This run uses the IHP SG13G2 PDK with a modified .lib file. The gates' delay, capacitance and power values were changed, so the results differ from those of the original IHP SG13G2. The other PDK files (.lef, .gds, wire RC) are unchanged.

## src/rtl/subunit_rr_arbiter_pkg.sv

```systemverilog
// subunit_rr_arbiter_pkg: shared FSM state, ID width and rotating first-set search
package subunit_rr_arbiter_pkg;

   typedef enum logic [1:0] {IDLE, GRANT, RECOVER} state_t;

   localparam int MAX_REQ = 16;
   localparam int DEF_REQ = 5;
   localparam int ID_W    = $clog2(DEF_REQ);

   typedef struct packed {
      logic       found;
      logic [3:0] idx;
   } pick_t;

   // First set bit at or after ptr, scanning upward modulo n. Offsets are
   // walked from the far end so the nearest hit is the last one written.
   function automatic pick_t rr_first(input logic [MAX_REQ-1:0] req, input logic [3:0] ptr, input int n);
      pick_t p;
      int    j;
      p = '0;
      for (int i = MAX_REQ - 1; i >= 0; i--) begin
         if (i < n) begin
            j = int'(ptr) + i;
            if (j >= n) j = j - n;
            if (req[j[3:0]]) p = '{found: 1'b1, idx: j[3:0]};
         end
      end
      return p;
   endfunction

endpackage

```

## src/rtl/subunit_rr_arbiter_if.sv

```systemverilog
// subunit_rr_arbiter_if: request/grant bundle between the leaf sub-units and the arbiter
interface subunit_rr_arbiter_if
   import subunit_rr_arbiter_pkg::*;
#(
   parameter int NUM_REQ = DEF_REQ,
   parameter int CNT_W   = 16
);
   localparam int IW = $clog2(NUM_REQ);

   logic [NUM_REQ-1:0] req;
   logic [NUM_REQ-1:0] gnt;
   logic               gnt_valid;
   logic [IW-1:0]      gnt_id;
   logic               timeout;
   logic [CNT_W-1:0]   grant_cnt;

   modport master (output req, input gnt, gnt_valid, gnt_id, timeout, grant_cnt);
   modport slave  (input req, output gnt, gnt_valid, gnt_id, timeout, grant_cnt);
endinterface

```

## src/rtl/subunit_rr_arbiter_rr_pick.sv

```systemverilog
// subunit_rr_arbiter_rr_pick: combinational round-robin priority search
module subunit_rr_arbiter_rr_pick
   import subunit_rr_arbiter_pkg::*;
#(
   parameter int NUM_REQ = DEF_REQ,
   parameter int IW      = $clog2(NUM_REQ)
) (
   input  logic [NUM_REQ-1:0] req,
   input  logic [IW-1:0]      ptr,
   output logic               found,
   output logic [IW-1:0]      idx
);
   pick_t p;

   // search upward from ptr with wrap; idx is meaningless when found is low
   always_comb begin
      p     = rr_first(MAX_REQ'(req), 4'(ptr), NUM_REQ);
      found = p.found;
      idx   = IW'(p.idx);
   end
endmodule

```

## src/rtl/subunit_rr_arbiter.sv

```systemverilog
// subunit_rr_arbiter: round-robin arbiter with hold-limit timeout and one-cycle recovery gap
module subunit_rr_arbiter
   import subunit_rr_arbiter_pkg::*;
#(
   parameter int NUM_REQ  = DEF_REQ,
   parameter int HOLD_MAX = 16,
   parameter int CNT_W    = 16
) (
   input logic clk,
   input logic rst_n,
   subunit_rr_arbiter_if.slave bus
);
   localparam int IW = $clog2(NUM_REQ);

   state_t             state, state_nxt;
   logic [IW-1:0]      rr_ptr, owner, pick_idx, sel;
   logic [7:0]         hold_cnt;
   logic               pick_found, owner_req, hold_end;
   logic [NUM_REQ-1:0] gnt, gnt_nxt;
   logic [IW-1:0]      gnt_id;
   logic               gnt_valid, timeout, timeout_nxt;
   logic [CNT_W-1:0]   grant_cnt;

   assign owner_req = bus.req[owner];
   assign hold_end  = hold_cnt == 8'(HOLD_MAX - 1);

   assign bus.gnt       = gnt;
   assign bus.gnt_valid = gnt_valid;
   assign bus.gnt_id    = gnt_id;
   assign bus.timeout   = timeout;
   assign bus.grant_cnt = grant_cnt;

   subunit_rr_arbiter_rr_pick #(.NUM_REQ(NUM_REQ), .IW(IW)) u_pick (
      .req   (bus.req),
      .ptr   (rr_ptr),
      .found (pick_found),
      .idx   (pick_idx)
   );

   // state register
   always_ff @(posedge clk or negedge rst_n)
      if (!rst_n) state <= IDLE;
      else        state <= state_nxt;

   // next state: arbitrate only in IDLE, leave GRANT on release or hold limit
   always_comb begin
      state_nxt = state == IDLE  ? (pick_found ? GRANT : IDLE) :
                  state == GRANT ? ((!owner_req || hold_end) ? RECOVER : GRANT) :
                  IDLE;
   end

   // next-cycle outputs, registered below so req never reaches gnt combinationally
   always_comb begin
      sel         = state == IDLE ? pick_idx : owner;
      gnt_nxt     = state_nxt == GRANT ? NUM_REQ'(1) << sel : '0;
      timeout_nxt = state == GRANT && state_nxt == RECOVER && owner_req;
   end

   // registered grant outputs; reset clears them asynchronously with no timeout pulse
   always_ff @(posedge clk or negedge rst_n)
      if (!rst_n) begin
         gnt       <= '0;
         gnt_valid <= 1'b0;
         gnt_id    <= '0;
         timeout   <= 1'b0;
      end else begin
         gnt       <= gnt_nxt;
         gnt_valid <= |gnt_nxt;
         gnt_id    <= state_nxt == GRANT ? sel : '0;
         timeout   <= timeout_nxt;
      end

   // owner capture, hold length and rotation pointer advanced in RECOVER
   always_ff @(posedge clk or negedge rst_n)
      if (!rst_n) begin
         owner    <= '0;
         hold_cnt <= '0;
         rr_ptr   <= '0;
      end else begin
         if (state == IDLE && pick_found) begin
            owner    <= pick_idx;
            hold_cnt <= '0;
         end else if (state == GRANT) begin
            hold_cnt <= hold_cnt + 8'd1;
         end
         if (state == RECOVER) rr_ptr <= owner == IW'(NUM_REQ - 1) ? '0 : owner + IW'(1);
      end

   // saturating count of grants issued
   always_ff @(posedge clk or negedge rst_n)
      if (!rst_n) grant_cnt <= '0;
      else if (state == IDLE && pick_found && !(&grant_cnt)) grant_cnt <= grant_cnt + CNT_W'(1);

endmodule

```

## src/flat_wrapper.sv

```systemverilog
// flat-port wrapper written by rule: the top's interface ports become plain ports
module subunit_rr_arbiter_flat import subunit_rr_arbiter_pkg::*;
#(
   parameter int NUM_REQ  = DEF_REQ,
   parameter int HOLD_MAX = 16,
   parameter int CNT_W    = 16
)
  (clk, rst_n, bus_req, bus_gnt, bus_gnt_valid, bus_gnt_id, bus_timeout, bus_grant_cnt);
  subunit_rr_arbiter_if #(.NUM_REQ(NUM_REQ), .CNT_W(CNT_W)) bus_i ();
  input logic clk;
  input logic rst_n;
  input wire logic [$bits(bus_i.req)-1:0] bus_req;
  output wire logic [$bits(bus_i.gnt)-1:0] bus_gnt;
  output wire logic [$bits(bus_i.gnt_valid)-1:0] bus_gnt_valid;
  output wire logic [$bits(bus_i.gnt_id)-1:0] bus_gnt_id;
  output wire logic [$bits(bus_i.timeout)-1:0] bus_timeout;
  output wire logic [$bits(bus_i.grant_cnt)-1:0] bus_grant_cnt;
  assign bus_i.req = bus_req;
  assign bus_gnt = bus_i.gnt;
  assign bus_gnt_valid = bus_i.gnt_valid;
  assign bus_gnt_id = bus_i.gnt_id;
  assign bus_timeout = bus_i.timeout;
  assign bus_grant_cnt = bus_i.grant_cnt;
  subunit_rr_arbiter #(.NUM_REQ(NUM_REQ), .HOLD_MAX(HOLD_MAX), .CNT_W(CNT_W)) u_core (.clk(clk), .rst_n(rst_n), .bus(bus_i));
endmodule
```

## config.mk

```make
export PLATFORM = ihp-sg13g2
export DESIGN_NAME = subunit_rr_arbiter_flat
export DESIGN_NICKNAME = d
export VERILOG_FILES = /design/src/rtl/subunit_rr_arbiter_pkg.sv /design/src/rtl/subunit_rr_arbiter_if.sv /design/src/rtl/subunit_rr_arbiter_rr_pick.sv /design/src/rtl/subunit_rr_arbiter.sv /design/src/flat_wrapper.sv
export SDC_FILE = /design/constraint.sdc
export NUM_CORES = 1
export LEC_CHECK = 0
export ABC_CLOCK_PERIOD_IN_PS = 3000
export BUFFER_PORTS_ARGS = -buffer_cell sg13g2_buf_2
export CORE_MARGIN = 25
export CORE_UTILIZATION = 45
export DETAILED_ROUTE_END_ITERATION = 16
export LIB_FILES = /design/modified/sg13g2_stdcell_typ_1p20V_25C.lib
export SLEW_MARGIN = 20
export SYNTH_ARGS = -nofsm -noshare
export SYNTH_HDL_FRONTEND = slang
export SYNTH_SLANG_ARGS = --single-unit
```

## constraint.sdc

```tcl
create_clock -name clk -period 3 [get_ports clk]
set_input_delay 0.3 -clock clk [delete_from_list [all_inputs] [get_ports clk]]
set_output_delay 0.3 -clock clk [all_outputs]
set_load 0.02 [all_outputs]
```

## ihp-sg13g2_excerpts/config.mk

```make
# From ihp-sg13g2/config.mk (excerpt)
# A value set with ?= is a default, which the design's own settings replace.
export DONT_USE_CELLS += \
sg13g2_lgcp_1 \
sg13g2_sighold \
sg13g2_slgcp_1 \
sg13g2_dfrbp_2
export IO_PLACER_V ?= Metal2
export IO_PLACER_H ?= Metal3
export CORE_MARGIN ?= 17.5
export PLACE_DENSITY ?= 0.65
export MIN_ROUTING_LAYER    ?= Metal2
export MAX_ROUTING_LAYER    ?= Metal5
```

## ihp-sg13g2_excerpts/tech.lef

```lef
# From ihp-sg13g2/lef/sg13g2_tech.lef (excerpt)
LAYER Metal2
  TYPE ROUTING ;
  DIRECTION VERTICAL ;
  PITCH 0.48 ;
  WIDTH 0.20 ;
END Metal2
LAYER Metal3
  TYPE ROUTING ;
  DIRECTION HORIZONTAL ;
  PITCH 0.42 ;
  WIDTH 0.20 ;
END Metal3
LAYER Metal4
  TYPE ROUTING ;
  DIRECTION VERTICAL ;
  PITCH 0.48 ;
  WIDTH 0.20 ;
END Metal4
LAYER Metal5
  TYPE ROUTING ;
  DIRECTION HORIZONTAL ;
  PITCH 0.42 ;
  WIDTH 0.20 ;
END Metal5
# From ihp-sg13g2/lef/sg13g2_stdcell.lef (excerpt)
SITE CoreSite
  CLASS CORE ;
  SIZE 0.48 BY 3.78 ;
END CoreSite
```

## ihp-sg13g2_excerpts/setRC.tcl

```tcl
# From ihp-sg13g2/setRC.tcl (excerpt)
# kohm/um and pF/um, for estimates until the routed wires are extracted.
set_layer_rc -layer Metal2 -resistance 2.53519E-03 -capacitance 1.69121E-04
set_layer_rc -layer Metal3 -resistance 1.54329E-03 -capacitance 1.82832E-04
set_layer_rc -layer Metal4 -resistance 6.31424E-04 -capacitance 1.66454E-04
set_layer_rc -layer Metal5 -resistance 6.84051E-04 -capacitance 8.57431E-05
set_wire_rc -signal -resistance 2.07259E-03 -capacitance 1.73072E-04
set_wire_rc -clock -resistance 2.48603E-03 -capacitance 1.44812E-04
```

## ihp-sg13g2_excerpts/modified/cells.lib

```liberty
/* Modified .lib (not the original IHP SG13G2 values) */
/* An excerpt, not the whole library; the values are the modified ones that the flow read. It holds,
   for a selection of cell families, the type with the most total area after synthesis (run 1). It
   also covers part of the worst setup path after synthesis (run 1). Delay tables are given for some
   arcs of that path, cut to the rows and columns near its slews and loads. Of an arc's conditions,
   only those that set its delay on the path are kept. The other tables are samples, cut to their
   first index points. Everything else is left out. */
/* /design/modified/sg13g2_stdcell_typ_1p20V_25C.lib (modified) */
library (sg13g2_stdcell_typ_1p20V_25C) {
  delay_model : table_lookup;
  capacitive_load_unit (1,pf);
  leakage_power_unit : "1pW";
  time_unit : "1ns";
  voltage_unit : "1V";
  input_threshold_pct_fall : 50;
  input_threshold_pct_rise : 50;
  nom_voltage : 1.2;
  output_threshold_pct_fall : 50;
  output_threshold_pct_rise : 50;
  slew_lower_threshold_pct_fall : 20;
  slew_lower_threshold_pct_rise : 20;
  slew_upper_threshold_pct_fall : 80;
  slew_upper_threshold_pct_rise : 80;
  power_lut_template (POWER_7x7ds1) {
    variable_1 : input_transition_time;
    variable_2 : total_output_net_capacitance;
  }
  lu_table_template (TIMING_DELAY_7x7ds1) {
    variable_1 : input_net_transition;
    variable_2 : total_output_net_capacitance;
  }
  power_lut_template (passive_POWER_7x1ds1) {
    variable_1 : input_transition_time;
  }
  cell (sg13g2_a21o_1) {
    area : 12.7008;
    cell_leakage_power : 106.058;
    pin (X) {
      direction : "output";
      function : "((A1*A2)+B1)";
      internal_power () {
        related_pin : "B1";
        rise_power (POWER_7x7ds1) {
          index_1 ("0.0186, 0.0966, 0.174");
          index_2 ("0.001, 0.0234, 0.039");
          values ( \
            "0.0110542, 0.0117902, 0.0117927", \
            "0.0104244, 0.0110491, 0.0112863", \
            "0.010437, 0.010853, 0.0108804" \
          );
        }
      }
    }
    pin (A1) {
      direction : "input";
      capacitance : 0.00255453;
    }
    pin (A2) {
      direction : "input";
      capacitance : 0.0026389;
    }
    pin (B1) {
      direction : "input";
      capacitance : 0.00247373;
    }
  }
  cell (sg13g2_a21oi_2) {
    area : 14.5152;
    pin (Y) {
      direction : "output";
      function : "!((A1*A2)+B1)";
      timing () {
        related_pin : "A2";
        timing_sense : negative_unate;
        timing_type : combinational;
        cell_fall (TIMING_DELAY_7x7ds1) {
          index_1 ("0.174, 0.3294");
          index_2 ("0.001, 0.0468");
          values ( \
            "0.109162, 0.261551", \
            "0.140225, 0.328696" \
          );
        }
      }
    }
    pin (A1) {
      direction : "input";
      capacitance : 0.00546426;
    }
    pin (A2) {
      direction : "input";
      capacitance : 0.00571546;
    }
    pin (B1) {
      direction : "input";
      capacitance : 0.0053017;
    }
  }
  cell (sg13g2_a221oi_1) {
    area : 14.5152;
    pin (Y) {
      direction : "output";
      function : "!((A1*A2)+(B1*B2)+C1)";
      timing () {
        related_pin : "A2";
        timing_sense : negative_unate;
        timing_type : combinational;
        when : "(A1 * B1 * !B2 * !C1)";
        cell_rise (TIMING_DELAY_7x7ds1) {
          index_1 ("0.0186, 0.0966");
          index_2 ("0.001, 0.0234, 0.039");
          values ( \
            "0.149462, 0.401032, 0.573941", \
            "0.187599, 0.440752, 0.613922" \
          );
        }
      }
    }
    pin (A1) {
      direction : "input";
      capacitance : 0.00278856;
    }
    pin (A2) {
      direction : "input";
      capacitance : 0.00282232;
    }
    pin (B1) {
      direction : "input";
      capacitance : 0.00274906;
    }
    pin (B2) {
      direction : "input";
      capacitance : 0.00283935;
    }
    pin (C1) {
      direction : "input";
      capacitance : 0.00268455;
    }
  }
  cell (sg13g2_and2_1) {
    area : 9.072;
    cell_leakage_power : 66.0528;
    pin (X) {
      direction : "output";
      function : "(A*B)";
      timing () {
        related_pin : "A";
        timing_sense : positive_unate;
        timing_type : combinational;
        cell_rise (TIMING_DELAY_7x7ds1) {
          index_1 ("0.0186, 0.0966");
          index_2 ("0.001, 0.0234");
          values ( \
            "0.0510491, 0.104013", \
            "0.0758351, 0.129549" \
          );
        }
      }
    }
    pin (A) {
      direction : "input";
      capacitance : 0.00239001;
    }
    pin (B) {
      direction : "input";
      capacitance : 0.00238395;
    }
  }
  cell (sg13g2_buf_1) {
    area : 7.2576;
    cell_leakage_power : 50.7458;
    pin (X) {
      direction : "output";
      function : "A";
    }
    pin (A) {
      direction : "input";
      capacitance : 0.00169754;
    }
  }
  cell (sg13g2_buf_16) {
    area : 45.36;
    pin (X) {
      direction : "output";
      function : "A";
      timing () {
        related_pin : "A";
        timing_sense : positive_unate;
        timing_type : combinational;
        cell_fall (TIMING_DELAY_7x7ds1) {
          index_1 ("0.0186, 0.0966");
          index_2 ("0.001, 0.3744");
          values ( \
            "0.0631229, 0.12956", \
            "0.100157, 0.167888" \
          );
        }
      }
    }
    pin (A) {
      direction : "input";
      capacitance : 0.0127874;
    }
  }
  cell (sg13g2_dfrbpq_1) {
    area : 48.9888;
    cell_leakage_power : 326.73;
    pin (Q) {
      direction : "output";
      function : "IQ";
      timing () {
        related_pin : "CLK";
        timing_sense : non_unate;
        timing_type : rising_edge;
        cell_rise (TIMING_DELAY_7x7ds1) {
          index_1 ("0.0186, 0.0966");
          index_2 ("0.001, 0.0234, 0.039");
          values ( \
            "0.168817, 0.23928, 0.286062", \
            "0.209394, 0.280478, 0.327385" \
          );
        }
      }
    }
    pin (CLK) {
      direction : "input";
      capacitance : 0.00193878;
      internal_power () {
        rise_power (passive_POWER_7x1ds1) {
          index_1 ("0.0186, 0.0966, 0.174");
          values ( \
            "0.0130352, 0.0125794, 0.0126105" \
          );
        }
      }
    }
    pin (D) {
      direction : "input";
      capacitance : 0.000993734;
    }
    pin (RESET_B) {
      direction : "input";
      capacitance : 0.00356066;
    }
    ff (IQ,IQN) {
      clear : "RESET_B'";
      clocked_on : "CLK";
      next_state : "D";
    }
  }
  cell (sg13g2_inv_1) {
    area : 5.4432;
    cell_leakage_power : 40.9521;
    pin (Y) {
      direction : "output";
      function : "!(A)";
      timing () {
        related_pin : "A";
        timing_sense : negative_unate;
        timing_type : combinational;
        cell_rise (TIMING_DELAY_7x7ds1) {
          index_1 ("0.0186, 0.0966, 0.174");
          index_2 ("0.001, 0.0234, 0.039");
          values ( \
            "0.0180969, 0.0747093, 0.112761", \
            "0.0350534, 0.112094, 0.151661", \
            "0.0435242, 0.141706, 0.185889" \
          );
        }
      }
    }
    pin (A) {
      direction : "input";
      capacitance : 0.00260938;
    }
  }
  cell (sg13g2_mux2_1) {
    area : 18.144;
    cell_leakage_power : 157.657;
    pin (X) {
      direction : "output";
      function : "(!S*A0)+(S*A1)";
      timing () {
        related_pin : "A0";
        timing_sense : positive_unate;
        timing_type : combinational;
        cell_fall (TIMING_DELAY_7x7ds1) {
          index_1 ("0.0186, 0.0966");
          index_2 ("0.001, 0.0234");
          values ( \
            "0.114679, 0.202507", \
            "0.151964, 0.241079" \
          );
        }
      }
    }
    pin (A0) {
      direction : "input";
      capacitance : 0.00275274;
    }
    pin (A1) {
      direction : "input";
      capacitance : 0.00285576;
    }
    pin (S) {
      direction : "input";
      capacitance : 0.00499981;
    }
  }
  cell (sg13g2_mux2_2) {
    area : 19.9584;
    pin (X) {
      direction : "output";
      function : "(!S*A0)+(S*A1)";
      timing () {
        related_pin : "A0";
        timing_sense : positive_unate;
        timing_type : combinational;
        cell_fall (TIMING_DELAY_7x7ds1) {
          index_1 ("0.0186, 0.0966");
          index_2 ("0.001, 0.0468");
          values ( \
            "0.138466, 0.242628", \
            "0.1777, 0.282132" \
          );
        }
      }
    }
    pin (A0) {
      direction : "input";
      capacitance : 0.00274436;
    }
    pin (A1) {
      direction : "input";
      capacitance : 0.00284652;
    }
    pin (S) {
      direction : "input";
      capacitance : 0.00499176;
    }
  }
  cell (sg13g2_nand2_1) {
    area : 7.2576;
    cell_leakage_power : 69.0588;
    pin (Y) {
      direction : "output";
      function : "!(A*B)";
      internal_power () {
        related_pin : "B";
        rise_power (POWER_7x7ds1) {
          index_1 ("0.0186, 0.0966, 0.174");
          index_2 ("0.001, 0.0234");
          values ( \
            "0.00343349, 0.00369318", \
            "0.00316497, 0.00345357", \
            "0.00336975, 0.00334503" \
          );
        }
      }
    }
    pin (A) {
      direction : "input";
      capacitance : 0.00251076;
    }
    pin (B) {
      direction : "input";
      capacitance : 0.00259096;
    }
  }
  cell (sg13g2_nand3_1) {
    area : 9.072;
    pin (Y) {
      direction : "output";
      function : "!(A*B*C)";
      timing () {
        related_pin : "C";
        timing_sense : negative_unate;
        timing_type : combinational;
        cell_rise (TIMING_DELAY_7x7ds1) {
          index_1 ("0.0966, 0.174");
          index_2 ("0.001, 0.0234");
          values ( \
            "0.04261, 0.0963185", \
            "0.054703, 0.120887" \
          );
        }
      }
    }
    pin (A) {
      direction : "input";
      capacitance : 0.0025054;
    }
    pin (B) {
      direction : "input";
      capacitance : 0.00261826;
    }
    pin (C) {
      direction : "input";
      capacitance : 0.00259188;
    }
  }
  cell (sg13g2_nor2_1) {
    area : 7.2576;
    cell_leakage_power : 41.4618;
    pin (Y) {
      direction : "output";
      function : "!(A+B)";
      timing () {
        related_pin : "A";
        timing_sense : negative_unate;
        timing_type : combinational;
        cell_rise (TIMING_DELAY_7x7ds1) {
          index_1 ("0.0186, 0.0966");
          index_2 ("0.001, 0.0234");
          values ( \
            "0.0461427, 0.190209", \
            "0.0721717, 0.224444" \
          );
        }
      }
    }
    pin (A) {
      direction : "input";
      capacitance : 0.00273661;
    }
    pin (B) {
      direction : "input";
      capacitance : 0.00262715;
    }
  }
  cell (sg13g2_o21ai_1) {
    area : 9.072;
    cell_leakage_power : 60.7872;
    pin (Y) {
      direction : "output";
      function : "!((A1+A2)*B1)";
      timing () {
        related_pin : "A1";
        timing_sense : negative_unate;
        timing_type : combinational;
        cell_rise (TIMING_DELAY_7x7ds1) {
          index_1 ("0.0186, 0.0966");
          index_2 ("0.001, 0.0234");
          values ( \
            "0.0501311, 0.16772", \
            "0.0715112, 0.192024" \
          );
        }
      }
    }
    pin (A1) {
      direction : "input";
      capacitance : 0.00266352;
    }
    pin (A2) {
      direction : "input";
      capacitance : 0.00263907;
    }
    pin (B1) {
      direction : "input";
      capacitance : 0.00253561;
    }
  }
  cell (sg13g2_or2_1) {
    area : 9.072;
    cell_leakage_power : 85.0223;
    pin (X) {
      direction : "output";
      function : "(A+B)";
    }
    pin (A) {
      direction : "input";
      capacitance : 0.00244406;
    }
    pin (B) {
      direction : "input";
      capacitance : 0.00227415;
    }
  }
  cell (sg13g2_or4_1) {
    area : 14.5152;
    pin (X) {
      direction : "output";
      function : "(A+B+C+D)";
      timing () {
        related_pin : "A";
        timing_sense : positive_unate;
        timing_type : combinational;
        cell_fall (TIMING_DELAY_7x7ds1) {
          index_1 ("0.0186, 0.0966, 0.174");
          index_2 ("0.001, 0.0234");
          values ( \
            "0.227316, 0.333416", \
            "0.259262, 0.365336", \
            "0.282307, 0.389145" \
          );
        }
      }
    }
    pin (A) {
      direction : "input";
      capacitance : 0.00256197;
    }
    pin (B) {
      direction : "input";
      capacitance : 0.00247218;
    }
    pin (C) {
      direction : "input";
      capacitance : 0.00243975;
    }
    pin (D) {
      direction : "input";
      capacitance : 0.00235847;
    }
  }
  cell (sg13g2_xnor2_1) {
    area : 14.5152;
    cell_leakage_power : 126.599;
    pin (Y) {
      direction : "output";
      function : "!(A^B)";
      timing () {
        related_pin : "A";
        timing_sense : non_unate;
        timing_type : combinational;
        cell_rise (TIMING_DELAY_7x7ds1) {
          index_1 ("0.0186, 0.0966, 0.174");
          index_2 ("0.001, 0.0234, 0.039");
          values ( \
            "0.0500444, 0.171502, 0.254239", \
            "0.0753828, 0.201096, 0.284169", \
            "0.0911234, 0.226658, 0.310448" \
          );
        }
      }
    }
    pin (A) {
      direction : "input";
      capacitance : 0.00562179;
    }
    pin (B) {
      direction : "input";
      capacitance : 0.00508831;
    }
  }
}
```

# results with the modified .lib
### Use of the excerpt's cells after synthesis (run 1)

Cells by type
* dfrbpq_1: number 40, area of all instances 1959.6 um^2
* a21o_1: number 18, area of all instances 228.6 um^2
* nand2_1: number 26, area of all instances 188.7 um^2
* and2_1: number 18, area of all instances 163.3 um^2
* mux2_1: number 9, area of all instances 163.3 um^2
* xnor2_1: number 11, area of all instances 159.7 um^2
* a221oi_1: number 9, area of all instances 130.6 um^2
* nand3_1: number 13, area of all instances 117.9 um^2
* o21ai_1: number 13, area of all instances 117.9 um^2
* nor2_1: number 16, area of all instances 116.1 um^2
* buf_1: number 10, area of all instances 72.6 um^2
* mux2_2: number 3, area of all instances 59.9 um^2
* or2_1: number 6, area of all instances 54.4 um^2
* buf_16: number 1, area of all instances 45.4 um^2
* inv_1: number 7, area of all instances 38.1 um^2
* a21oi_2: number 1, area of all instances 14.5 um^2
* or4_1: number 1, area of all instances 14.5 um^2
* types not in the excerpt (21): number 94, area of all instances 1081.0 um^2
* total: number 296, area of all instances 4726.1 um^2

### Cell delays on the worst setup path before layout (run 1)

No wires, ideal clock.

* path type: input to register
* arrival at the input port: 0.3000 ns

Arcs
* buf_16: arc A -> X, transitions fall -> fall, slew at the input 0.0000 ns, fanout 8, load 0.0205 pF, cell delay 0.0578 ns, output arrival 0.3578 ns
* mux2_2: arc A0 -> X, transitions fall -> fall, slew at the input 0.0192 ns, fanout 7, load 0.0185 pF, cell delay 0.1786 ns, output arrival 0.5364 ns
* mux2_1: arc A0 -> X, transitions fall -> fall, slew at the input 0.0703 ns, fanout 2, load 0.0053 pF, cell delay 0.1564 ns, output arrival 0.6928 ns
* or4_1: arc A -> X, transitions fall -> fall, slew at the input 0.0503 ns, fanout 3, load 0.0079 pF, cell delay 0.2729 ns, output arrival 0.9658 ns
* a221oi_1: arc A2 -> Y, transitions fall -> rise, slew at the input 0.0704 ns, fanout 4, load 0.0140 pF, cell delay 0.3219 ns, output arrival 1.2877 ns
* a21oi_2: arc A2 -> Y, transitions rise -> fall, slew at the input 0.3053 ns, fanout 10, load 0.0259 pF, cell delay 0.2348 ns, output arrival 1.5225 ns
* nand3_1: arc C -> Y, transitions fall -> rise, slew at the input 0.1590 ns, fanout 1, load 0.0050 pF, cell delay 0.0639 ns, output arrival 1.5864 ns
* mux2_1: arc S -> X, transitions rise -> fall, slew at the input 0.0460 ns, fanout 1, load 0.0010 pF, cell delay 0.1774 ns, output arrival 1.7638 ns

* arrival: 1.7638 ns
* required time: 2.8660 ns
* setup slack: 1.1022 ns

# results with the modified .lib
==> results of run 1 <==
[worst max path at each step]
stage | startpoint | to | cells after the start
after floorplan | bus_req[3] | u_core.bus.grant_cnt[9]$_DFFE_PN0P_ | 8
after global placement | u_core.rr_ptr[2]$_DFFE_PN0P_ | u_core.bus.grant_cnt[10]$_DFFE_PN0P_ | 11
after detailed placement | u_core.rr_ptr[2]$_DFFE_PN0P_ | u_core.bus.grant_cnt[10]$_DFFE_PN0P_ | 11
after CTS | u_core.rr_ptr[2]$_DFFE_PN0P_ | u_core.bus.grant_cnt[12]$_DFFE_PN0P_ | 11
after global routing | u_core.rr_ptr[2]$_DFFE_PN0P_ | u_core.bus.grant_cnt[12]$_DFFE_PN0P_ | 11
final | u_core.rr_ptr[2]$_DFFE_PN0P_ | u_core.bus.grant_cnt[12]$_DFFE_PN0P_ | 11
[sequential cells by signal, summed over array words and instances (netlist names)]
signal and flops:
u_core.owner 3, u_core.bus.gnt 5, u_core.bus.gnt_id 2, u_core.state 2, u_core.bus.grant_cnt 16, u_core.hold_cnt 8, u_core.bus.timeout 1, u_core.rr_ptr 3
[logic make-up after synthesis]
| family | count (synthesis) | share of synthesized area [%] |
|---|---|---|
| flops | 40 | 41.5 |
| xor+xnor | 17 | 5.22 |
| mux | 14 | 6.33 |
| buf+inv | 25 | 5.18 |
| compound gates | 68 | 16.0 |
| simple gates | 132 | 25.8 |
[power groups by stage]
stage | clock, W | combinational [W] | sequential (W)
after global placement | 0 | 0.00124 | 0.00118
after floorplan | 0 | 0.000981 | 0.00119
after detailed placement | 0 | 0.00124 | 0.00118
final | 0.000233 | 0.00125 | 0.00117
after CTS | 0.000240 | 0.00124 | 0.00117
after global routing | 0.000262 | 0.00136 | 0.00119
[cells in the final DEF (no fill, tap or decap), types with 3 or more instances in the layout]
cell / Yosys / routed
sg13g2_a221oi_1: 9 / 9
sg13g2_and3_1: 3 / 3
sg13g2_mux2_1: 9 / 9
sg13g2_nor2_1: 16 / 16
sg13g2_dfrbpq_1: 40 / 40
sg13g2_a21oi_1: 16 / 16
sg13g2_nand2_1: 26 / 26
sg13g2_or2_1: 6 / 6
sg13g2_inv_1: 7 / 7
sg13g2_xor2_1: 6 / 6
sg13g2_a22oi_1: 11 / 11
sg13g2_nand3b_1: 4 / 4
sg13g2_o21ai_1: 13 / 13
sg13g2_nand4_1: 7 / 7
sg13g2_nor2b_1: 10 / 10
sg13g2_xnor2_1: 11 / 11
sg13g2_and2_1: 18 / 18
sg13g2_nand2b_1: 10 / 10
sg13g2_buf_1: 10 / 20
sg13g2_buf_4: 4 / 9
sg13g2_mux2_2: 3 / 3
sg13g2_buf_2: 1 / 33
sg13g2_nor3_1: 5 / 5
sg13g2_a21o_1: 18 / 18
sg13g2_and4_1: 4 / 4
sg13g2_nand3_1: 13 / 13
[metrics by stage]
| step | instance area, um2 | util [%] | setup WS [ns] | std cells | power (W) |
|---|---|---|---|---|---|
| after CTS | 5100 | 51.0 | 0.610 | 341 | 0.00265 |
| after global placement | 4970 | 49.7 | 0.704 | 332 | 0.00242 |
| after global routing | 5100 | 51.0 | 0.373 | 341 | 0.00281 |
| final | 5100 | 51.0 | 0.605 | 341 | 0.00265 |
| after floorplan | 4730 | - | 1.10 | 296 | 0.00217 |
| after detailed placement | 4970 | 49.7 | 0.621 | 332 | 0.00242 |
[cell type report]
| cell class | count | area (um2) |
|---|---|---|
| repair buffers | 53 | 445 |
| multi-input cells | 231 | 2520 |
| inverters | 8 | 45.4 |
| flip-flops and latches | 40 | 1960 |
| fillers | 574 | 4900 |
| clock buffers | 9 | 131 |
[routing by layer]
metal	global-route usage, %	routed length, um	up-vias
Metal5	0	0	-
Metal3	9.00	4120	53
Metal4	0	219	0
Metal1	-	-	1176
Metal2	11.6	4150	1051
==> Flow_metrics.wiki, run 1 <==
{| class="wikitable"
! Metric !! Value
|-
| CP endpoint kind || flop
|-
| Pins Over Slew Limit || 0
|-
| YS warnings || 1
|-
| Number of levels the H-tree was split into || 3
|-
| Commonest register cell after synthesis || sg13g2_dfrbpq_1
|-
| Buffering stage count on the worst path with inverters included || 4
|-
| Max-fanout violation count || 0
|-
| Number of sinks handled by clock tree synthesis || 40
|-
| Slowest cell on crit path || sg13g2_a221oi_1
|-
| Via count of the first global-routing pass || 2372
|-
| Worst clock skew || 0.00505 ns
|-
| Number of distinct library cells after synthesis || 38
|-
| Clk Tree Root Cell || sg13g2_buf_4
|-
| Average footprint of a synthesized cell || about 16 um2
|-
| Commonest cells in the netlist || sg13g2_dfrbpq_1 (40), sg13g2_nand2_1 (26), sg13g2_a21o_1 (18), sg13g2_and2_1 (18)
|-
| Post-synthesis cell area || 4730 um2
|-
| Proportion of synthesized chip area in sequential cells || 41.5%
|-
| Final setup violation count || 0
|-
| Overall fraction of global-route tracks in use || 5.08%
|-
| Proportion of total power due to net switching || 27.5%
|-
| Reg2Reg Setup Slack || 0.60 ns
|-
| Total leakage power || 145 nW
|-
| Post-Route WL || 8.49 mm
|-
| Detailed router's first-iteration violation count || 188
|-
| Category of cells accounting for the largest share of critical-path delay || compound AO/OA/AOI/OAI gates
|-
| Worst vdd rail ir drop || 3.90 mV
|-
| Fraction of synthesized cell area taken by the top area cell type || 41.5%
|-
| I/O pins || 33
|-
| Worst-skew pair later-pin latency || 0.21 ns
|-
| Delay of the slowest cell on the worst path || 0.39 ns
|-
| Placer congestion estimate || 0.493
|-
| Initial core utilization || between 40% and 50%
|-
| Post-cts repair resize count || 0
|-
| Type of the most critical hold path || reg2reg
|-
| Number of antenna violations at the first check in global routing || 0
|-
| Pwr Density || between 500 and 600 nW/um2
|-
| CORE AREA || approximately 10000 um2
|-
| Wire length of the first global-routing pass || roughly 14 mm
|-
| Clock-pin slew on the worst setup and hold paths || 0.03 ns
|-
| Standard-cell row count || 26
|-
| Inserted Clock Buffers || 9
|-
| Synthesis-to-layout area growth || 7.95%
|-
| Setup Fix Bufs, Post-CTS || 0
|-
| Ratio of routed vias to standard cells || roughly 6.7
|-
| Flops & latches, synth || 40
|-
| Minimum clock period after layout || between 2 and 2.5 ns
|-
| Critical Path Fanout Max || 7
|-
| Crit path top cell by count || sg13g2_buf_1
|-
| WP data arrival || around 2.5 ns
|-
| Outcome || complete, no violations
|-
| Chip height || 152 um
|-
| Post-route clock period utilization || between 70% and 80%
|-
| Min-Delay Startpoint || u_core.bus.grant_cnt[10]$_DFFE_PN0P_
|-
| 1st-pass router iterations || 4
|-
| Worst-case hold path end point || u_core.bus.grant_cnt[10]$_DFFE_PN0P_
|-
| Flop pwr share || 44.2%
|-
| Wire per inst || around 25 um
|-
| Final-layout worst hold slack || approximately 0.3 ns
|-
| HPWL Detailed || 6.73 mm
|-
| Gate Count Post-Synth || between 200 and 300
|-
| Post-synth top area cell || sg13g2_dfrbpq_1
|-
| Hold violation count in the final report || 0
|-
| Fraction of final layout cells with drive strength greater than 1 || 15.2%
|-
| Required time reported for the critical path endpoint || 3.07 ns
|-
| Final setup TNS || 0 ns
|-
| Cell depth of the worst hold path || 1
|-
| Fmax || 418 MHz
|-
| Routed via count || 2280
|-
| Number of tap cells added at floorplan || 0
|-
| Clock tree from TritonCTS || built
|-
| Cts hold-fix bufs || 0
|-
| Chain of cells forming the critical path || buf_1, buf_1, buf_1, nor2b_1, a21oi_1, a21o_1, a221oi_1, a221oi_1, buf_2, nand3_1, xnor2_1
|-
| Power share of the clock group || 8.8%
|-
| Count of input and output buffers || 32
|-
| Count of antenna diodes in the layout || 0
|-
| Origin of the critical flop-to-flop path || u_core.rr_ptr[2]$_DFFE_PN0P_
|-
| GRT Residual Overflow || 0
|-
| Comb power frac || around 47%
|-
| Slew at the pin closest to its max-slew limit || 0.426 ns
|-
| DRC violation count after routing || 0
|-
| Depth of the worst register-to-register path || 11
|-
| Max capacitance violation total || 0
|-
| Clock Path Buffers || 2
|-
| Pin count of the biggest net entering global routing || 9
|-
| Type of the worst setup path || reg2reg
|-
| Setup repair after global routing missed its margin || no
|-
| Most frequent cell after synthesis || sg13g2_dfrbpq_1
|-
| Antenna-violating nets left || 0
|-
| Area of the die || 23300 um2
|-
| Relative max-transition margin || 83.0%
|-
| Psw || 0.000729 W
|-
| Startpoint class of the critical path || flop
|-
| Overall die width || 152 um
|-
| Synthesized net count || a little over 300
|-
| Final net count || 350
|-
| Reg2Reg Capture Point || u_core.bus.grant_cnt[12]$_DFFE_PN0P_
|-
| Internal power contribution || just under 0.002 W
|-
| Synth area leaders || sg13g2_dfrbpq_1 (41%), sg13g2_a21o_1 (4.8%), sg13g2_nand2_1 (4.0%)
|}
(Power assumes the default switching activity.)
==> inputs of run 2 (changes only) <==
--- a/config.mk
+++ b/config.mk
@@ -5,7 +5,7 @@
 export SDC_FILE = /design/constraint.sdc
 export NUM_CORES = 1
 export LEC_CHECK = 0
-export ABC_CLOCK_PERIOD_IN_PS = 3000
+export ABC_CLOCK_PERIOD_IN_PS = 2300
 export BUFFER_PORTS_ARGS = -buffer_cell sg13g2_buf_2
 export CORE_MARGIN = 25
 export CORE_UTILIZATION = 45
==> constraint.sdc (replaced) <==
create_clock -name clk -period 2.3 [get_ports clk]
set_input_delay 0.23 -clock clk [delete_from_list [all_inputs] [get_ports clk]]
set_output_delay 0.23 -clock clk [all_outputs]
set_load 0.02 [all_outputs]
# results with the modified .lib
==> Flow_metrics.wiki, run 2 (synthesis results as in run 1) <==
{| class="wikitable"
! Metric !! Value
|-
| Outcome || complete, no violations
|-
| Clock Path Buffers || 2
|-
| Clk Tree Root Cell || sg13g2_buf_4
|-
| Placer congestion estimate || 0.492
|-
| Antenna-violating nets left || 0
|-
| Proportion of total power due to net switching || a little over a quarter
|-
| CORE AREA || between 10000 and 15000 um2
|-
| Final setup violation count || 0
|-
| Max capacitance violation total || 0
|-
| Final net count || 354
|-
| Detailed router's first-iteration violation count || 129
|-
| Overall die width || 152 um
|-
| DRC violation count after routing || 0
|-
| Via count of the first global-routing pass || 2317
|-
| Chip height || 152 um
|-
| Most flops, register || u_core.bus.grant_cnt
|-
| Wire per inst || 24.4 um
|-
| Worst-skew pair later-pin latency || 0.21 ns
|-
| Crit path top cell by count || sg13g2_mux2_1
|-
| Type of the most critical hold path || in2async
|-
| 1st-pass router iterations || 4
|-
| Hold violation count in the final report || 0
|-
| Initial core utilization || 47.3%
|-
| Number of sinks handled by clock tree synthesis || 40
|-
| Area of the die || 23300 um2
|-
| Clock tree from TritonCTS || built
|-
| Comb power frac || 46.8%
|-
| Most frequent cells in the layout || sg13g2_dfrbpq_1 (40), sg13g2_buf_2 (32), sg13g2_nand2_1 (26)
|-
| Reg2Reg Capture Point || u_core.bus.grant_cnt[14]$_DFFE_PN0P_
|-
| Pin count of the biggest net entering global routing || 9
|-
| Number of flip-flops in the largest register || 16
|-
| Commonest non-fill, non-tap cell in the layout || sg13g2_dfrbpq_1
|-
| Final setup TNS || 0 ns
|-
| Ratio of routed vias to standard cells || ~6.5
|-
| Clock-pin slew on the worst setup and hold paths || 0.04 ns
|-
| GRT Residual Overflow || 0
|-
| Post-route clock period utilization || 91.0%
|-
| Origin of the critical flop-to-flop path || u_core.rr_ptr[2]$_DFFE_PN0P_
|-
| Power share of the clock group || 8.9%
|-
| Pins Over Slew Limit || 0
|-
| I/O pins || 33
|-
| Inserted Clock Buffers || 9
|-
| Chain of cells forming the critical path || mux2_2, mux2_1, or4_1, a221oi_1, buf_1, a21oi_2, and2_1, mux2_1
|-
| Reg2Reg Setup Slack || 0.21 ns
|-
| Synthesis-to-layout area growth || 8.52%
|-
| Type of the worst setup path || reg2reg
|-
| Flop pwr share || between 40% and 50%
|-
| Number of antenna violations at the first check in global routing || 0
|-
| Post-Route WL || approximately 8.4 mm
|-
| Startpoint class of the critical path || flop
|-
| Worst clock skew || 0.00396 ns
|-
| Count of antenna diodes in the layout || 0
|-
| Fmax || 478 MHz
|-
| Number of tap cells added at floorplan || 0
|-
| HPWL Detailed || 6.77 mm
|-
| Minimum clock period after layout || 2.09 ns
|-
| Overall fraction of global-route tracks in use || 4.98%
|-
| Total leakage power || ~140 nW
|-
| Depth of the worst register-to-register path || 8
|-
| Internal power contribution || 0.00251 W
|-
| Setup repair after global routing missed its margin || no
|-
| Routed via count || ~2300
|-
| Registers with the highest flip-flop counts || u_core.bus.grant_cnt (16), u_core.hold_cnt (8), u_core.bus.gnt (5)
|-
| Slew at the pin closest to its max-slew limit || 0.302 ns
|-
| Required time reported for the critical path endpoint || between 2 and 2.5 ns
|-
| WP data arrival || 2.18 ns
|-
| Relative max-transition margin || 88.0%
|-
| Delay of the slowest cell on the worst path || 0.34 ns
|-
| Sum of internal, switching and leakage power || between 0.003 and 0.004 W
|-
| Fraction of final layout cells with drive strength greater than 1 || between 10% and 20%
|-
| Slowest cell on crit path || sg13g2_a221oi_1
|-
| Critical Path Fanout Max || 8
|-
| Number of levels the H-tree was split into || 3
|-
| Pwr Density || 673 nW/um2
|-
| Wire length of the first global-routing pass || 13.7 mm
|-
| Max-fanout violation count || 0
|-
| Standard-cell row count || 26
|-
| Count of input and output buffers || 32
|-
| Post-cts repair resize count || 0
|-
| Psw || 0.000940 W
|-
| Worst vdd rail ir drop || around 7.5 mV
|-
| CP endpoint kind || flop
|}
run 2: cell types whose count changed in the layout (fill, tap and decap cells not counted):
cell          previous run  this run
sg13g2_buf_1            20        25
sg13g2_buf_2            33        32
run 2: repair_timing:
| item | CTS | global route |
|---|---|---|
| setup buffers | 0 | 1 |
| endpoints found under the setup margin | 0 | 8 |
| hold buffers | 0 | 0 |
run 2: power by group through the flow:
stage / clock (W) / sequential [W] / combinational, W
after floorplan: 0 / 0.00155 / 0.00128
after detailed placement: 0 / 0.00154 / 0.00160
after CTS: 0.000316 / 0.00153 / 0.00161
final: 0.000306 / 0.00153 / 0.00162
after global placement: 0 / 0.00154 / 0.00161
after global routing: 0.000342 / 0.00155 / 0.00175
run 2: cell type report:
type                            instances  area (um2)
Multi-Input combinational cell        231        2520
Timing Repair Buffer                   57         472
Sequential cell                        40        1960
Clock buffer                            9         131
Fill cell                             608        4870
Inverter                                8        45.4
run 2: worst max-delay path, delay by kind of cell, from the launching register on:
kind	cells	cell delay, ns
AOI/OAI and AO/OA	2	0.49
muxes	3	0.63
and+or+nand+nor	2	0.42
DFF	1	0.27
buffers and inverters	1	0.17
run 2: metrics by stage:
step                std cells  hold slack, ns  util (%)  cell area (um2)  worst slack, ns
CTS                       344           0.203      51.2             5120            0.159
detailed placement        335           0.296      49.9             4990            0.175
global placement          335           0.288      49.9             4990            0.273
floorplan                 296           0.291         -             4730            0.472
finish                    345           0.214      51.3             5130            0.207
global route              345           0.192      51.3             5130           0.0799
run 2: layer usage:
layer	track usage, %	wire length [um]	up-vias
Metal2	11.3	4040	1035
Metal4	0.327	252	0
Metal5	0	0	-
Metal1	-	-	1183
Metal3	8.61	4140	37
run 2: how the worst max path moves through the flow:
stage,start,end,slack [ns],cells after the start
floorplan,bus_req[3],u_core.bus.grant_cnt[9]$_DFFE_PN0P_,0.47,8
global placement,bus_req[3],u_core.bus.grant_cnt[14]$_DFFE_PN0P_,0.27,9
detailed placement,u_core.rr_ptr[2]$_DFFE_PN0P_,u_core.bus.grant_cnt[10]$_DFFE_PN0P_,0.17,10
CTS,u_core.rr_ptr[2]$_DFFE_PN0P_,u_core.bus.grant_cnt[10]$_DFFE_PN0P_,0.16,10
global route,u_core.rr_ptr[2]$_DFFE_PN0P_,u_core.bus.grant_cnt[14]$_DFFE_PN0P_,0.08,10
finish,u_core.rr_ptr[2]$_DFFE_PN0P_,u_core.bus.grant_cnt[14]$_DFFE_PN0P_,0.21,8
==> inputs of run 3 (changes only) <==
--- a/config.mk
+++ b/config.mk
@@ -11,6 +11,8 @@
 export CORE_UTILIZATION = 45
 export DETAILED_ROUTE_END_ITERATION = 16
 export LIB_FILES = /design/modified/sg13g2_stdcell_typ_1p20V_25C.lib
+export RECOVER_POWER = 50
+export SETUP_SLACK_MARGIN = 0.4
 export SLEW_MARGIN = 20
 export SYNTH_ARGS = -nofsm -noshare
 export SYNTH_HDL_FRONTEND = slang
# results with the modified .lib
==> Flow_metrics.wiki, run 3 (synthesis results as in run 1) <==
{| class="wikitable"
! Metric !! Value
|-
| Outcome || complete, no violations
|-
| Commonest non-fill, non-tap cell in the layout || sg13g2_buf_1
|-
| Relative max-transition margin || approximately 90%
|-
| Pwr Density || 677 nW/um2
|-
| Pin count of the biggest net entering global routing || 9
|-
| 1st-pass router iterations || 4
|-
| Type of the worst setup path || reg2reg
|-
| Detailed router's first-iteration violation count || 152
|-
| Power share of the clock group || 8.7%
|-
| Ratio of routed vias to standard cells || 6.49
|-
| Number of antenna violations at the first check in global routing || 0
|-
| Depth of the worst register-to-register path || 9
|-
| Pins Over Slew Limit || 0
|-
| Crit path top cell by count || sg13g2_mux2_1
|-
| Wire per inst || 24.4 um
|-
| Placer congestion estimate || 0.492
|-
| Most flops, register || u_core.bus.grant_cnt
|-
| I/O pins || 33
|-
| Area of the die || 23300 um2
|-
| Routed via count || 2304
|-
| Post-route clock period utilization || 78.4%
|-
| Total leakage power || 141 nW
|-
| Chip height || 152 um
|-
| CP endpoint kind || flop
|-
| Setup repair after global routing missed its margin || yes
|-
| Clk Tree Root Cell || sg13g2_buf_4
|-
| Reg2Reg Setup Slack || 0.50 ns
|-
| Fmax || 554 MHz
|-
| Final setup TNS || 0 ns
|-
| Slowest cell on crit path || sg13g2_dfrbpq_2
|-
| Reg2Reg Capture Point || u_core.bus.grant_cnt[14]$_DFFE_PN0P_
|-
| Overall die width || 152 um
|-
| Startpoint class of the critical path || flop
|-
| Worst vdd rail ir drop || roughly 7.5 mV
|-
| Final net count || 364
|-
| Antenna-violating nets left || 0
|-
| Number of flip-flops in the largest register || 16
|-
| Max-fanout violation count || 0
|-
| Post-Route WL || 8.65 mm
|-
| Proportion of total power due to net switching || 27.1%
|-
| Buffering stage count on the worst path with inverters included || 2
|-
| CORE AREA || about 10000 um2
|-
| Inserted Clock Buffers || 9
|-
| HPWL Detailed || 6.77 mm
|-
| Number of levels the H-tree was split into || 3
|-
| Post-layout utilization of the core || 52.1%
|-
| Wire length of the first global-routing pass || 13.8 mm
|-
| Worst-skew pair later-pin latency || 0.21 ns
|-
| Number of tap cells added at floorplan || 0
|-
| Via count of the first global-routing pass || 2345
|-
| Comb power frac || between 40 and 50%
|-
| Initial core utilization || 47.3%
|-
| Clock tree from TritonCTS || built
|-
| Max capacitance violation total || 0
|-
| Category of cells accounting for the largest share of critical-path delay || multiplexers
|-
| Registers with the highest flip-flop counts || u_core.bus.grant_cnt (16), u_core.hold_cnt (8), u_core.bus.gnt (5)
|-
| DRC violation count after routing || 0
|-
| Area taken by flip-flops and latches || 1970 um2
|-
| Critical Path Fanout Max || 8
|-
| Hold violation count in the final report || 0
|-
| Most frequent cells in the layout || sg13g2_buf_1 (40), sg13g2_dfrbpq_1 (37), sg13g2_nand2_1 (26)
|-
| Final setup violation count || 0
|-
| Worst clock skew || 0.00359 ns
|-
| Flop pwr share || 43.5%
|-
| Clock-pin slew on the worst setup and hold paths || 0.04 ns
|-
| Required time reported for the critical path endpoint || 2.38 ns
|-
| Count of input and output buffers || 32
|-
| Clock Path Buffers || 2
|-
| Chain of cells forming the critical path || mux2_2, mux2_1, or4_1, a221oi_1, buf_2, buf_1, a21oi_2, and2_2, mux2_1
|-
| Count of antenna diodes in the layout || 0
|-
| Internal power contribution || 0.00257 W
|-
| Filler cells || 609
|-
| Number of sinks handled by clock tree synthesis || 40
|-
| Overall fraction of global-route tracks in use || 5.01%
|-
| Type of the most critical hold path || in2async
|-
| Origin of the critical flop-to-flop path || u_core.rr_ptr[2]$_DFFE_PN0P_
|-
| Fraction of final layout cells with drive strength greater than 1 || 14.4%
|-
| GRT Residual Overflow || 0
|-
| Standard-cell row count || 26
|-
| Slew at the pin closest to its max-slew limit || 0.248 ns
|-
| Psw || 0.000957 W
|-
| WP data arrival || 1.89 ns
|-
| Synthesis-to-layout area growth || 10.3%
|-
| Area of the multi-input gates || 2530 um2
|-
| Minimum clock period after layout || 1.80 ns
|-
| Delay of the slowest cell on the worst path || 0.24 ns
|}
-- run 3: cell types whose count changed in the layout (fill, tap and decap cells not counted), sizes merged --
cell,change
buf,+10
-- run 3: worst max-delay path by stage --
stage | endpoint | slack, ns | depth (start not counted) | from
after floorplan | u_core.bus.grant_cnt[9]$_DFFE_PN0P_ | 0.47 | 8 | bus_req[3]
after global placement | u_core.bus.grant_cnt[14]$_DFFE_PN0P_ | 0.27 | 9 | bus_req[3]
after detailed placement | u_core.bus.grant_cnt[10]$_DFFE_PN0P_ | 0.17 | 10 | u_core.rr_ptr[2]$_DFFE_PN0P_
after CTS | u_core.bus.grant_cnt[14]$_DFFE_PN0P_ | 0.40 | 9 | u_core.rr_ptr[2]$_DFFE_PN0P_
after global routing | u_core.hold_cnt[3]$_DFFE_PN0P_ | 0.37 | 10 | u_core.rr_ptr[2]$_DFFE_PN0P_
final | u_core.bus.grant_cnt[14]$_DFFE_PN0P_ | 0.50 | 9 | u_core.rr_ptr[2]$_DFFE_PN0P_
-- run 3: layout make-up --
cell class,count,share of cell area (%)
timing repair buffer,67,10.5
clock buffer,9,2.51
sequential,40,37.7
multi-input combinational,231,48.5
inverter,8,0.870
-- run 3: through the flow --
| step | total power (W) | area [um2] | hold WS, ns | std cells | worst slack (ns) |
|---|---|---|---|---|---|
| 6_report | 0.00353 | 5210 | 0.248 | 355 | 0.497 |
| 5_1_grt | 0.00372 | 5210 | 0.232 | 355 | 0.374 |
| 4_1_cts | 0.00348 | 5160 | 0.203 | 348 | 0.405 |
| 3_5_place_dp | 0.00315 | 4990 | 0.296 | 335 | 0.175 |
| 3_3_place_gp | 0.00315 | 4990 | 0.288 | 335 | 0.273 |
| 2_1_floorplan | 0.00283 | 4730 | 0.291 | 296 | 0.472 |
-- run 3: routing by layer --
metal	up-vias	GRT usage (%)	wire, um
Metal3	52	8.64	4140
Metal4	0	0.327	298
Metal1	1203	-	-
Metal5	-	0	0
Metal2	1049	11.4	4210
-- run 3: power groups by stage --
stage | combinational (W) | sequential, W | clock, W
CTS | 0.00163 | 0.00153 | 0.000316
finish | 0.00169 | 0.00153 | 0.000306
global route | 0.00183 | 0.00156 | 0.000342
global placement | 0.00161 | 0.00154 | 0
detailed placement | 0.00160 | 0.00154 | 0
floorplan | 0.00128 | 0.00155 | 0
-- run 3: timing repair --
item,CTS,global route
hold buffers,0,0
endpoints found under the setup margin,27,31
gates resized for setup,4,9
setup buffers,4,7
pin swaps,2,7
